`config.mk`:
```
export PLATFORM = ihp-sg13g2
export DESIGN_NAME = dac_spi_writer
export DESIGN_NICKNAME = d
export VERILOG_FILES = /design/src/rtl/dac_spi_writer.sv
export SDC_FILE = /design/constraint.sdc
export NUM_CORES = 1
export LEC_CHECK = 0
export BUFFER_PORTS_ARGS = -buffer_cell sg13g2_buf_2
export CORE_MARGIN = 18
export CORE_UTILIZATION = 55
export CTS_BUF_LIST = sg13g2_buf_4 sg13g2_buf_8
export DETAILED_ROUTE_END_ITERATION = 7
export PLACE_DENSITY = 0.81
export SYNTH_ARGS = -nofsm -noshare
export SYNTH_HDL_FRONTEND = slang
export SYNTH_SLANG_ARGS = --single-unit
```
`constraint.sdc`:
```
create_clock -name clk -period 2 [get_ports clk]
set_clock_uncertainty 0.15 [all_clocks]
set_input_delay 0.1 -clock clk [delete_from_list [all_inputs] [get_ports clk]]
set_output_delay 0.1 -clock clk [all_outputs]
set_load 0.05 [all_outputs]
```
`src/rtl/dac_spi_writer.sv`:
```
// dac_spi_writer
//
// Sends one configuration word to a DAC over a mode-0 SPI bus (MSB first),
// then returns a readback word once the frame has completed.
//
// A frame is: SETUP (cs low, first bit on MOSI, CLK_DIV cycles), FRAME_BITS
// SCLK periods of 2*CLK_DIV cycles each, HOLD (cs low, CLK_DIV cycles) and
// GAP (cs high, CS_IDLE cycles). Strobes that arrive while a frame is in
// progress are discarded and reported on drop_o.
//
// Optional feature macro: DAC_READBACK_EN
//   defined   : config_data_o receives the FRAME_BITS bits captured on MISO
//   undefined : dac_miso is unused; config_data_o echoes the transmit word
//
// Parameters
//   CLK_DIV     SCLK half-period in clk cycles (1..255)
//   FRAME_BITS  SPI frame length in bits (8..32)
//   CS_IDLE     clk cycles dac_cs_n stays high after a frame (1..255)
//
// Ports
//   clk             system clock, all logic on its rising edge
//   rst_n           synchronous active-low reset
//   config_data_i   word to send; only bits [FRAME_BITS-1:0] are transmitted
//   config_valid_i  single-cycle strobe qualifying config_data_i
//   config_ready_o  high while idle and able to accept a word
//   config_data_o   readback (or echo) word of the last completed frame
//   frame_done_o    one-cycle pulse when a frame completes
//   drop_o          one-cycle pulse when a strobe is discarded
//   dac_cs_n        SPI chip select, active low
//   dac_sclk        SPI clock, idle low
//   dac_mosi        SPI data to the DAC
//   dac_miso        SPI data from the DAC

module dac_spi_writer #(
  parameter int CLK_DIV    = 4,
  parameter int FRAME_BITS = 24,
  parameter int CS_IDLE    = 2
) (
  input  logic        clk,
  input  logic        rst_n,
  input  logic [31:0] config_data_i,
  input  logic        config_valid_i,
  output logic        config_ready_o,
  output logic [31:0] config_data_o,
  output logic        frame_done_o,
  output logic        drop_o,
  output logic        dac_cs_n,
  output logic        dac_sclk,
  output logic        dac_mosi,
  input  logic        dac_miso
);

  typedef enum logic [2:0] {
    IDLE  = 3'd0,
    SETUP = 3'd1,
    SHIFT = 3'd2,
    HOLD  = 3'd3,
    GAP   = 3'd4
  } state_t;

  localparam logic [7:0]  DIV_LAST   = 8'(CLK_DIV - 1);
  localparam logic [7:0]  GAP_LAST   = 8'(CS_IDLE - 1);
  localparam logic [4:0]  BIT_TOP    = 5'(FRAME_BITS - 1);
  localparam logic [31:0] FRAME_MASK = 32'hFFFF_FFFF >> (32 - FRAME_BITS);

  state_t      state_r;
  logic [7:0]  cnt_r;      // cycles spent in the current phase
  logic [4:0]  bit_idx_r;  // index of the bit currently on MOSI
  logic [31:0] tx_r;       // latched transmit word, zero-extended

`ifdef DAC_READBACK_EN
  logic [31:0] rx_r;       // MISO bits, shifted in MSB first
`else
  logic        unused_miso_s;
  assign unused_miso_s = dac_miso;
`endif

  // Frame sequencer: state, phase counters and all registered outputs.
  always_ff @(posedge clk) begin
    if (!rst_n) begin
      state_r        <= IDLE;
      cnt_r          <= 8'd0;
      bit_idx_r      <= 5'd0;
      tx_r           <= 32'd0;
      config_ready_o <= 1'b1;
      config_data_o  <= 32'd0;
      frame_done_o   <= 1'b0;
      drop_o         <= 1'b0;
      dac_cs_n       <= 1'b1;
      dac_sclk       <= 1'b0;
      dac_mosi       <= 1'b0;
`ifdef DAC_READBACK_EN
      rx_r           <= 32'd0;
`endif
    end else begin
      frame_done_o <= 1'b0;
      // Any strobe seen outside IDLE is discarded; the frame carries on.
      drop_o       <= (state_r != IDLE) ? config_valid_i : 1'b0;

      case (state_r)
        IDLE: begin
          if (config_valid_i) begin
            state_r        <= SETUP;
            cnt_r          <= 8'd0;
            tx_r           <= config_data_i & FRAME_MASK;
            config_ready_o <= 1'b0;
            dac_cs_n       <= 1'b0;
            dac_sclk       <= 1'b0;
            dac_mosi       <= config_data_i[FRAME_BITS-1];
`ifdef DAC_READBACK_EN
            rx_r           <= 32'd0;
`endif
          end
        end

        SETUP: begin
          if (cnt_r == DIV_LAST) begin
            // First rising SCLK edge; MISO is sampled on the same clk edge.
            state_r   <= SHIFT;
            cnt_r     <= 8'd0;
            bit_idx_r <= BIT_TOP;
            dac_sclk  <= 1'b1;
`ifdef DAC_READBACK_EN
            rx_r      <= {rx_r[30:0], dac_miso};
`endif
          end else begin
            cnt_r <= cnt_r + 8'd1;
          end
        end

        SHIFT: begin
          if (cnt_r != DIV_LAST) begin
            cnt_r <= cnt_r + 8'd1;
          end else begin
            cnt_r <= 8'd0;
            if (dac_sclk) begin
              // Falling edge: present the next bit. After bit 0 MOSI just
              // keeps its last value through the low phase.
              dac_sclk <= 1'b0;
              if (bit_idx_r != 5'd0) begin
                dac_mosi <= tx_r[bit_idx_r - 5'd1];
              end
            end else if (bit_idx_r == 5'd0) begin
              // Low phase of the last bit finished.
              state_r <= HOLD;
            end else begin
              bit_idx_r <= bit_idx_r - 5'd1;
              dac_sclk  <= 1'b1;
`ifdef DAC_READBACK_EN
              rx_r      <= {rx_r[30:0], dac_miso};
`endif
            end
          end
        end

        HOLD: begin
          if (cnt_r == DIV_LAST) begin
            state_r  <= GAP;
            cnt_r    <= 8'd0;
            dac_cs_n <= 1'b1;
          end else begin
            cnt_r <= cnt_r + 8'd1;
          end
        end

        GAP: begin
          if (cnt_r == GAP_LAST) begin
            state_r        <= IDLE;
            cnt_r          <= 8'd0;
            config_ready_o <= 1'b1;
            frame_done_o   <= 1'b1;
`ifdef DAC_READBACK_EN
            config_data_o  <= rx_r & FRAME_MASK;
`else
            config_data_o  <= tx_r;
`endif
          end else begin
            cnt_r <= cnt_r + 8'd1;
          end
        end

        default: begin
          state_r        <= IDLE;
          cnt_r          <= 8'd0;
          config_ready_o <= 1'b1;
          dac_cs_n       <= 1'b1;
          dac_sclk       <= 1'b0;
          dac_mosi       <= 1'b0;
        end
      endcase
    end
  end

endmodule

```
==> Yosys cells after proc, flatten, opt, wreduce, memory -nomap -nowiden <==
Cells that the tools add are included.
{ "word_totals": {"ff_bits": 70, "input_bits": 36, "output_inout_bits": 38, "word_cells": 90} }
{ "op_classes": {"addsub": 2, "n_lt_le_gt_ge": 1, "n_eq_ne": 17, "n_mux": 35, "bitwise_logic": 4, "reduce_logical": 20} }
{ "ops": {"columns": ["op", "count"], "rows": [
  ["two-way mux 8 bit", 4],
  ["case mux 8 bit (4 select lines)", 1],
  ["two-way mux 3 bit", 7],
  ["two-way mux 5 bit", 4],
  ["!= test 2 bit (second input constant)", 10],
  ["case mux 3 bit (5 select lines)", 1],
  ["two-way mux 1 bit", 12],
  ["case mux 5 bit (2 select lines)", 1],
  ["AND reduction 5 bit", 2],
  ["case mux 1 bit (3 select lines)", 3],
  ["OR reduction 3 bit", 3],
  ["adder 8 x 1 -> 8 bit (second input constant)", 1],
  ["== test 8 x 1 -> 1 bit (second input constant)", 1],
  ["== test 8 x 2 -> 1 bit (second input constant)", 1],
  ["!= test 8 x 2 -> 1 bit (second input constant)", 1],
  ["AND reduction 2 bit", 4],
  ["AND reduction 7 bit", 1],
  ["== test 3 x 2 -> 1 bit (second input constant)", 2],
  ["< comparator 5 x 6 -> 1 bit (second input constant)", 1],
  ["AND reduction 3 bit", 2],
  ["binary-select mux 1 bit (select 5 bit)", 1],
  ["zero test 5 bit", 1],
  ["nonzero test 5 bit", 1],
  ["subtractor 5 x 1 -> 5 bit (second input constant)", 1],
  ["other kinds (9)", 13]
]} }

==> Depth between registers and ports, before layout <==
Gate-level depths: netlist (run 1).
{ "depth": {"word_depth": 7, "mapped_depth": 8, "depth_no_buf": 6} }

==> Least setup slack after synthesis (run 1) <==
No wires, ideal clock.
{ "synth_path": {"kind": "register to register", "from": "reg cnt_r[2]", "to": "reg bit_idx_r[2]", "setup_ns": 0.118, "arrival_time_ns": 1.097, "required_time_ns": 1.732, "path_slack_ns": 0.636, "path_stages_with_launch": 8, "path_buffers": 1, "synth_period_minus_slack_ns": 1.364, "cell_sequence": "dfrbpq_1 nor4_2 nand4_1 buf_4 nor4_2 nor2b_1 o21ai_1 and3_1"} }
{ "synth_via": {"elab_chain_cells": 3, "elab_cells_between_ends": 5, "classes_between": "eq/ne (4); reduce/logical (1)"} }
{ "synth_lines": {"columns": ["item", "line_no", "text"], "rows": [
  ["from (decl)", "67", "logic [7:0] cnt_r;"],
  ["from (signal assigned)", "127", "cnt_r <= cnt_r + 8'd1;"],
  ["from (signal assigned)", "133", "cnt_r <= cnt_r + 8'd1;"],
  ["from (signal assigned)", "162", "cnt_r <= cnt_r + 8'd1;"],
  ["!= test 8 x 2 -> 1 bit or == test 8 x 2 -> 1 bit (tied branches)", "132, 117", null],
  ["!= test 2 bit (no source line)", null, null],
  ["AND reduction 5 bit (no source line) *", null, null],
  ["to (signal assigned)", "147", "bit_idx_r <= bit_idx_r - 5'd1;"],
  ["to (decl)", "68", "logic [4:0] bit_idx_r;"]
]} }
Mark *: on every way between the ends. The rest lies on a longest branch, timed or not.
A chain may end at the register's enable or synchronous reset.

==> Worst setup path in the final report (run 1) <==
{ "layout_path": {"from": "reg state_r[0]", "to": "reg tx_r[2]"} }
{ "layout_via": {"elab_chain_cells": 2} }
{ "layout_lines": {"columns": ["item", "line_no", "text"], "rows": [
  ["from (decl)", "66", "state_t state_r;"],
  ["from (signal assigned)", "81", "state_r <= IDLE;"],
  ["from (signal assigned)", "103", "state_r <= SETUP;"],
  ["from (signal assigned)", "119", "state_r <= SHIFT;"],
  ["zero test 3 bit", "100", "case (state_r)"],
  ["AND reduction 2 bit (no source line)", null, null],
  ["to (signal assigned)", "105", "tx_r <= config_data_i & FRAME_MASK;"],
  ["to (decl)", "69", "logic [31:0] tx_r;"]
]} }
Every way passes these cells.

==> impl_metrics.yaml, run 1 <==
power_and_ir_drop:
  fin_total_pwr_mw: 3.18
  p_leak_nw: 236
  clock_power_share_pct: 31.6
  intPower_mw: 2.64
  p_per_area_mw_per_mm2: 371
  p_comb_share_pct: 6.8
  switching_share_pct: 16.9
  p_switching_mw: 0.539
  seqPwrFrac_pct: 61.5
  peakVddDrop_v: 0.00450
grt:
  gr-usage-all-layers_pct: 8.85
  grt_pass1_wl_um: 21600
  grt_max_degree: 17
  grt-ovfl-total: 0
  antenna_found_initial: 0
  grt_pass1_vias: 3484
die:
  row_count: 28
  die_area_mm2: 0.0213
  ios: 74
  core-area_mm2: 0.0116
  dieHeight_um: 146
  start_util_pct: 57.5
  die_width_um: 146
  nWellTaps: 0
critical_path:
  path_max_fanout: 8
  r2r_setup_slack_ns: 0.30
  required_ns: 2.06
  path_class: "flip-flop to flip-flop"
  start_kind: "flip-flop"
  arrival_ns: 1.75
  crit_path_end_kind: "flip-flop"
logic_synthesis:
  synth.distinct_cells: 37
  yosysTopAreaCellShare_pct: 51.5
  synth_cells: 418
  yosys-top-cells-area: "dfrbpq_1, a21oi_1, nand2_1, nand3_1, nand2b_1"
  synth_top_flop_cell: "dfrbpq_1"
  yosys_register_bits: 70
  netlist.top_cell.by_area: "dfrbpq_1"
  ys_warn_count: 1
  synth.avg_cell_area_um2: 15.9
  synth_area_mm2: 0.00666
  synth-seq-area-share_pct: 51.5
detailed_routing:
  drc: 0
  dr_wl_metal3_um: 5330
  metal4WireLength_um: 479
  metal2Wirelength_um: 7270
  antenna_left: 0
  post_drt_wl_per_cell_um: 21.5
  drt_iter0_drc: 231
  drt-pass1-iter-count: 4
  dr_total_vias: 3383
  vias_per_cell: 5.56
  drt_wl_total_um: 13100
finish:
  syn_to_final_growth_pct: 28.8
  multi_input_area_mm2: 0.00278
  register_area_mm2: 0.00343
  fillers: 541
  final_cell_mix: "dfrbpq_1, tiehi, a21oi_1"
  antenna_cells: 0
  nets: 637
  layout-drive-gt1-share_pct: 13.8
cts:
  clk_latency_ns: 0.33
  cts-root-buf: "buf_4"
  htree_levels: 4
  ctsResizeCount: 0
  cts.sinks: 70
  cts_tree: "built"
  cts.clk_slew.worst_paths_ns: 0.03
  numCtsBuffers: 17
  clockBufferDepth: 2
run_status:
  status: "complete, but fails checks"
  violations: "fanout limit"
timing:
  slew_headroom_pct: 87.2
  period_needed_ns: 1.70
  period_share_pct: 84.9
  rsz0062_at_grt: "no"
  hold_viol_final: 0
  setup_slack_ns: 0.303
  fin_tns_setup_ns: 0
  fmax_ghz: 0.589
  drv_slew: 0
  worst_pin_slew_ns: 0.320
  setup_viol: 0
  drv_fanout: 1
placed_design:
  port_buffers: 56
  place_ws_ns: 0.412
  gp_congestion: 0.517
  dp_hpwl_um: 9690
min_path:
  hp-class: "flip-flop to flip-flop"
flow_run:
  cap_viol_max_count: 0
## metal layers
layer   part of all wire, %  global-route usage (%)  up-vias
Metal5                 0.18                       0        -
Metal3                   41                    12.7      101
Metal2                   55                    24.2     1499
Metal4                  3.7                       0        2
Metal1                    -                       -     1781
## path summary, 6_finish.rpt
check / startpoint / endpoint / cells after the start
hold / removal: config_data_o[11]$_SDFFE_PN0P_ / config_data_o[11]$_SDFFE_PN0P_ / 2
hold reg to reg: config_data_o[11]$_SDFFE_PN0P_ / config_data_o[11]$_SDFFE_PN0P_ / 2
setup reg to reg: state_r[0]$_SDFFE_PN0P_ / tx_r[2]$_SDFFE_PN0P_ / 6
setup / recovery: state_r[0]$_SDFFE_PN0P_ / tx_r[2]$_SDFFE_PN0P_ / 6
## sequential cells by signal (all words and copies together), names as in the netlist
register / cells
config_ready_o: 1
dac_mosi: 1
frame_done_o: 1
drop_o: 1
dac_cs_n: 1
config_data_o: 24
cnt_r: 8
state_r: 3
tx_r: 24
dac_sclk: 1
bit_idx_r: 5
## power groups by stage
stage	registers, mW	clock network [mW]	logic [mW]
2_1_floorplan	1.98	0	0.119
3_3_place_gp	1.98	0	0.170
3_5_place_dp	1.98	0	0.173
4_1_cts	1.96	1.02	0.210
5_1_grt	1.96	1.09	0.240
6_report	1.96	1.01	0.218
## worst max-delay path, stage by stage (launching register included)
cell and delay [ns]:
dfrbpq_1 0.19, nor3_1 0.26, nand2_1 0.26, buf_1 0.21, nand2_1 0.07, a21oi_1 0.06
dlygate4sd3_1 0.38
## repair_timing
| action | CTS | global route |
|---|---|---|
| hold endpoints to repair | 40 | 0 |
| setup buffers | 0 | 0 |
| hold buffers | 30 | 0 |
## stage by stage
| step | instance area, µm² | cells | hold WS (ns) | util (%) |
|---|---|---|---|---|
| 6_report | 8570 | 609 | 0.155 | 74.0 |
| 4_1_cts | 8570 | 609 | 0.158 | 74.0 |
| 2_1_floorplan | 7210 | 494 | 0.0593 | - |
| 5_1_grt | 8570 | 609 | 0.154 | 74.0 |
| 3_3_place_gp | 7640 | 552 | 0.130 | 65.9 |
| 3_5_place_dp | 7640 | 552 | 0.130 | 65.9 |
## final cells by class
type / instances / share of cell area [%]
Timing Repair Buffer: 126 / 15.1
Sequential cell: 70 / 40.0
Multi-Input combinational cell: 298 / 32.4
Clock buffer: 17 / 4.57
Inverter: 10 / 0.698
Tie cell: 78 / 6.60
Clock inverter: 10 / 0.635
## kinds of logic after synthesis
| group | after synthesis | share of synthesized area (%) |
|---|---|---|
| simple gates | 190 | 25.0 |
| compound gates | 98 | 14.1 |
| flops | 70 | 51.5 |
| buf+inv | 48 | 6.46 |
| xor+xnor | 6 | 1.31 |
| mux | 4 | 1.39 |
| other cells | 2 | 0.218 |
## synth_stat cells (2+ instances only)
cell type	count
dfrbpq_1	70
buf_1	27
a21o_1	5
buf_4	3
nand3_1	35
inv_1	9
nand4_1	4
nand2b_1	28
nor2b_1	8
xor2_1	2
and3_1	3
or2_1	2
nor2_1	18
buf_8	4
nor3_1	9
and2_1	8
xnor2_1	4
nor4_1	2
a22oi_1	6
mux2_1	3
a21oi_1	64
nor4_2	3
nand2_1	63
a221oi_1	4
buf_2	4
o21ai_1	19
Power figures use the tool's default switching activity.
==> inputs of run 2 (changes only) <==
ABC_AREA = 1   (was unset)
CORE_UTILIZATION = 51   (was 55)
PLACE_DENSITY = 0.79   (was 0.81)
clock period = 1.4 ns   (was 2 ns; I/O delays follow)
==> impl_metrics.yaml, run 2 <==
run_status:
  status: "complete, but fails checks"
  violations: "fanout limit"
power_and_ir_drop:
  peakVddDrop_v: 0.0167
  fin_total_pwr_mw: 6.35
  p_per_area_mw_per_mm2: 738
  p_leak_nw: 275
detailed_routing:
  drt-pass1-iter-count: 4
  post_drt_wl_per_cell_um: 18.7
  metal4WireLength_um: 410
  dr_wl_metal3_um: 4620
  vias_per_cell: 5.04
  antenna_left: 0
  drt_wl_total_um: 12300
  metal2Wirelength_um: 7260
  drc: 0
  drt_iter0_drc: 207
  dr_total_vias: 3318
finish:
  reg.largest.list: "config_data_o x24, tx_r x24, cnt_r x8"
  nets: 686
  instances_no_fill: 658
  final_cell_mix: "inv_1, dfrbpq_1, tiehi"
  final_util_pct: 70.6
  syn_to_final_growth_pct: 35.3
  layout-drive-gt1-share_pct: 15.0
  layout_commonest_cell: "inv_1"
  final_cell_area_mm2: 0.00861
  antenna_cells: 0
critical_path:
  start_kind: "flip-flop"
  path_common_cell: "nand2_1"
  cp-endpoint: "tx_r[6]$_SDFFE_PN0P_"
  crit_path_end_kind: "flip-flop"
  path_class: "flip-flop to flip-flop"
  slowest_delay_ns: 0.24
  worst_path_max_delay_cell: "dfrbpq_1"
  crit_chain: "nor2_2 -> nand2_1 -> inv_1 -> nand2_1 -> buf_4 -> buf_1 -> o21ai_1 -> a21oi_1"
  r2r_setup_slack_ns: 0.08
  required_ns: 1.46
  crit_start: "state_r[2]$_SDFFE_PN0P_"
  cp_top_family: "buffers and inverters"
  r2r_start: "state_r[2]$_SDFFE_PN0P_"
  path_buf_inv: 3
  critical_path_depth: 8
  reg2regPathDepth: 8
  path_max_fanout: 8
  worst_r2r_endpoint: "tx_r[6]$_SDFFE_PN0P_"
  arrival_ns: 1.38
logic_synthesis:
  synth_top_flop_cell: "dfrbpq_1"
  netlist.top_cell.by_area: "dfrbpq_1"
  yosys_register_bits: 70
  synth.distinct_cells: 24
  post-synth-top-count-cell: "inv_1"
  synth_commonest_cells: "inv_1, dfrbpq_1, a21oi_1"
  synth_area_mm2: 0.00637
  synth-seq-area-share_pct: 53.9
  synth_cells: 444
  ys_warn_count: 1
  synth.avg_cell_area_um2: 14.3
  yosys-top-cells-area: "dfrbpq_1, a21oi_1, o21ai_1, nand2_1, inv_1"
  yosysTopAreaCellShare_pct: 53.9
grt:
  grt-ovfl-total: 0
  grt_pass1_wl_um: 19800
  antenna_found_initial: 0
  grt_max_degree: 17
  gr-usage-all-layers_pct: 8.07
  grt_pass1_vias: 3295
cts:
  clockBufferDepth: 2
  htree_levels: 4
  clk_latency_ns: 0.34
  cts.clk_slew.worst_paths_ns: 0.03
  numCtsBuffers: 17
  cts-root-buf: "buf_4"
  cts_tree: "built"
  cts.sinks: 70
timing:
  slew_headroom_pct: 92.2
  whs_ns: 0.0180
  fmax_ghz: 0.759
  period_share_pct: 94.1
  hold_viol_final: 0
  setup_viol: 0
  drv_slew: 0
  drv_fanout: 1
  period_needed_ns: 1.32
  worst_pin_slew_ns: 0.196
die:
  nWellTaps: 0
  row_count: 29
  die_area_mm2: 0.0218
  core-area_mm2: 0.0122
  dieHeight_um: 148
  die_width_um: 148
  ios: 74
  start_util_pct: 52.2
placed_design:
  placement.cell_area_mm2: 0.00763
  dp_hpwl_um: 9120
  dpl.cell_count: 600
  gp_congestion: 0.491
  port_buffers: 56
min_path:
  hp-class: "input port to flip-flop"
flow_run:
  cap_viol_max_count: 0
==> run 2: logic make-up after synthesis <==
group	synth area share, %
DFF	53.9
other	0.228
and+or+nand+nor	17.6
AOI/OAI and AO/OA	18.4
buffers and inverters	9.43
xor gates and xnor gates	0.456
==> run 2: worst register-to-register path, stage by stage (launching register included) <==
cell	delay [ns]
dfrbpq_1	0.24
nor2_2	0.12
nand2_1	0.09
inv_1	0.08
nand2_1	0.09
buf_4	0.12
buf_1	0.12
o21ai_1	0.13
a21oi_1	0.07
==> run 2: report_power, final <==
| part | switching, mW | internal, mW | total, mW |
|---|---|---|---|
| registers | 0.163 | 3.22 | 3.39 |
| logic | 0.965 | 0.555 | 1.52 |
| clock network | 0.563 | 0.883 | 1.45 |
| total | 1.69 | 4.66 | 6.35 |
==> run 2: area by class of cell <==
class                      instances  area, µm²
inverter                          75        408
clock buffer                      17        392
tie                               78        566
timing repair buffer             136       1400
sequential                        70       3430
clock inverter                    10       54.4
multi-input combinational        272       2360
fill                             599       3590
==> run 2: worst min-delay path by stage <==
| stage | from | endpoint | slack (ns) | cells after the start |
|---|---|---|---|---|
| after detailed placement | config_data_i[2] | tx_r[2]$_SDFFE_PN0P_ | 0.13 | 3 |
| after floorplan | config_valid_i | drop_o$_SDFF_PN0_ | 0.02 | 2 |
| after CTS | rst_n | bit_idx_r[3]$_SDFFE_PN0P_ | -0.16 | 3 |
| after global placement | config_data_o[6]$_SDFFE_PN0P_ | config_data_o[6]$_SDFFE_PN0P_ | 0.12 | 2 |
| after global routing | rst_n | dac_mosi$_SDFFE_PN0P_ | 0.03 | 5 |
| final | rst_n | dac_mosi$_SDFFE_PN0P_ | 0.02 | 5 |
==> run 2: metrics by stage <==
step           setup TNS (ns)  setup slack, ns
3_5_place_dp                0           0.0193
3_3_place_gp                0           0.0964
4_1_cts               -0.0146          -0.0146
2_1_floorplan               0            0.171
5_1_grt               -0.0155          -0.0141
6_report                    0           0.0828
==> run 2: routing by layer <==
metal	part of all wire (%)	vias to the layer above	global-route usage, %
Metal1	-	1809	-
Metal2	59	1428	22.9
Metal3	38	81	10.8
Metal4	3.3	0	0.0851
Metal5	0	-	0
==> run 2: what timing repair did <==
item	in CTS	in global routing
pin swaps	0	1
endpoints found under the setup margin	1	58
hold buffers	28	1
setup buffers	0	2
hold endpoints to repair	41	4
gates resized for setup	0	15
==> inputs of run 3 (changes only) <==
GPL_TIMING_DRIVEN = 0   (was unset)
==> impl_metrics.yaml, run 3 (synthesis results as in run 2) <==
finish:
  final_cell_area_mm2: 0.00877
  antenna_cells: 0
  nets: 692
  layout-drive-gt1-share_pct: 18.5
  layout_commonest_cell: "inv_1"
  syn_to_final_growth_pct: 37.7
  final_cell_mix: "inv_1, tiehi, buf_2"
  reg.largest.list: "config_data_o x24, tx_r x24, cnt_r x8"
critical_path:
  slowest_delay_ns: 0.22
  cp_top_family: "simple AND/OR/NAND/NOR gates"
  worst_path_max_delay_cell: "dfrbpq_1"
  path_common_cell: "buf_1"
  start_kind: "flip-flop"
  r2r_setup_slack_ns: 0.03
  path_max_fanout: 7
  path_class: "flip-flop to flip-flop"
  arrival_ns: 1.43
  path_buf_inv: 2
  crit_chain: "nor2_2 -> buf_1 -> nand2_1 -> nor3_1 -> nand2b_2 -> buf_1 -> a21oi_1 -> nor2_1"
  crit_path_end_kind: "flip-flop"
  required_ns: 1.46
detailed_routing:
  antenna_left: 0
  drt_wl_total_um: 14200
  post_drt_wl_per_cell_um: 21.5
  dr_total_vias: 3593
  drc: 0
  drt_iter0_drc: 229
  vias_per_cell: 5.41
  drt-pass1-iter-count: 4
die:
  die_width_um: 148
  row_count: 29
  start_util_pct: 52.2
  core-area_mm2: 0.0122
  dieHeight_um: 148
  nWellTaps: 0
  ios: 74
  die_area_mm2: 0.0218
power_and_ir_drop:
  switching_share_pct: 27.3
  p_comb_share_pct: 24.6
  p_leak_nw: 269
  intPower_mw: 4.68
  clock_power_share_pct: 22.5
  fin_total_pwr_mw: 6.44
  peakVddDrop_v: 0.0117
  seqPwrFrac_pct: 52.8
  p_switching_mw: 1.76
  p_per_area_mw_per_mm2: 734
cts:
  htree_levels: 4
  cts.sinks: 70
  cts_tree: "built"
  numCtsBuffers: 17
  clockBufferDepth: 2
  clk_latency_ns: 0.33
  cts.clk_slew.worst_paths_ns: 0.03
  cts-root-buf: "buf_4"
grt:
  antenna_found_initial: 0
  grt_pass1_wl_um: 22000
  grt-ovfl-total: 0
  gr-usage-all-layers_pct: 9.09
  grt_max_degree: 17
  grt_pass1_vias: 3384
min_path:
  hp-class: "flip-flop to flip-flop"
timing:
  period_needed_ns: 1.37
  drv_slew: 0
  rsz0062_at_grt: "yes"
  worst_pin_slew_ns: 0.213
  drv_fanout: 1
  slew_headroom_pct: 91.5
  hold_viol_final: 0
  setup_viol: 0
  period_share_pct: 97.9
  fmax_ghz: 0.730
placed_design:
  placement.cell_area_mm2: 0.00756
  gp_congestion: 0.484
  dp_hpwl_um: 10100
  port_buffers: 56
flow_run:
  cap_viol_max_count: 0
run_status:
  violations: "fanout limit"
  status: "complete, but fails checks"
run 3: final timing paths:
path | from | end | cells after the start
max | state_r[0]$_SDFFE_PN0P_ | bit_idx_r[4]$_SDFFE_PN0P_ | 8
min | config_data_o[20]$_SDFFE_PN0P_ | config_data_o[20]$_SDFFE_PN0P_ | 2
max reg2reg | state_r[0]$_SDFFE_PN0P_ | bit_idx_r[4]$_SDFFE_PN0P_ | 8
min reg2reg | config_data_o[20]$_SDFFE_PN0P_ | config_data_o[20]$_SDFFE_PN0P_ | 2
run 3: final cells by class:
class / count / area (µm²)
buffer: 24 / 201
clock buffer: 17 / 392
clock inverter: 10 / 54.4
fill: 592 / 3440
inverter: 75 / 414
multi-input combinational: 272 / 2400
sequential: 70 / 3440
tie: 78 / 566
timing repair buffer: 118 / 1300
run 3: per-stage QoR:
stage                     TNS, ns  util (%)  hold slack [ns]  cells  setup slack (ns)
final                           0      71.8            0.135    664            0.0301
after floorplan                 0         -           0.0232    520             0.171
after detailed placement    -9.41      61.9            0.128    594            -0.350
after CTS                       0      70.4            0.138    654         0.0000286
after global placement     -0.165      60.8            0.124    576           -0.0216
after global routing       -0.108      71.8            0.139    664           -0.0328
run 3: timing repair:
item                                   in CTS  in global routing
hold buffers                               26                  0
setup buffers                               7                 11
setup endpoints to repair                  51                 52
pin swaps                                   6                  8
gates resized for setup                    25                 28
endpoints found under the hold margin      39                  0
run 3: worst min-delay path: stages, from the launching register on:
cell and delay [ns]:
dfrbpq_1 0.17, inv_1 0.03, a21oi_1 0.05
run 3: metal layers:
metal,track usage [%],routed length [µm]
Metal2,24.9,7600
Metal4,0.383,1140
Metal3,12.6,5460
Metal5,0,44
run 3: power groups by stage:
stage               clock (mW)  combinational (mW)  sequential (mW)
global route              1.57                1.74             3.43
finish                    1.45                1.58             3.40
detailed placement           0                1.38             3.41
CTS                       1.47                1.49             3.39
floorplan                    0               0.810             3.55
global placement             0                1.30             3.40
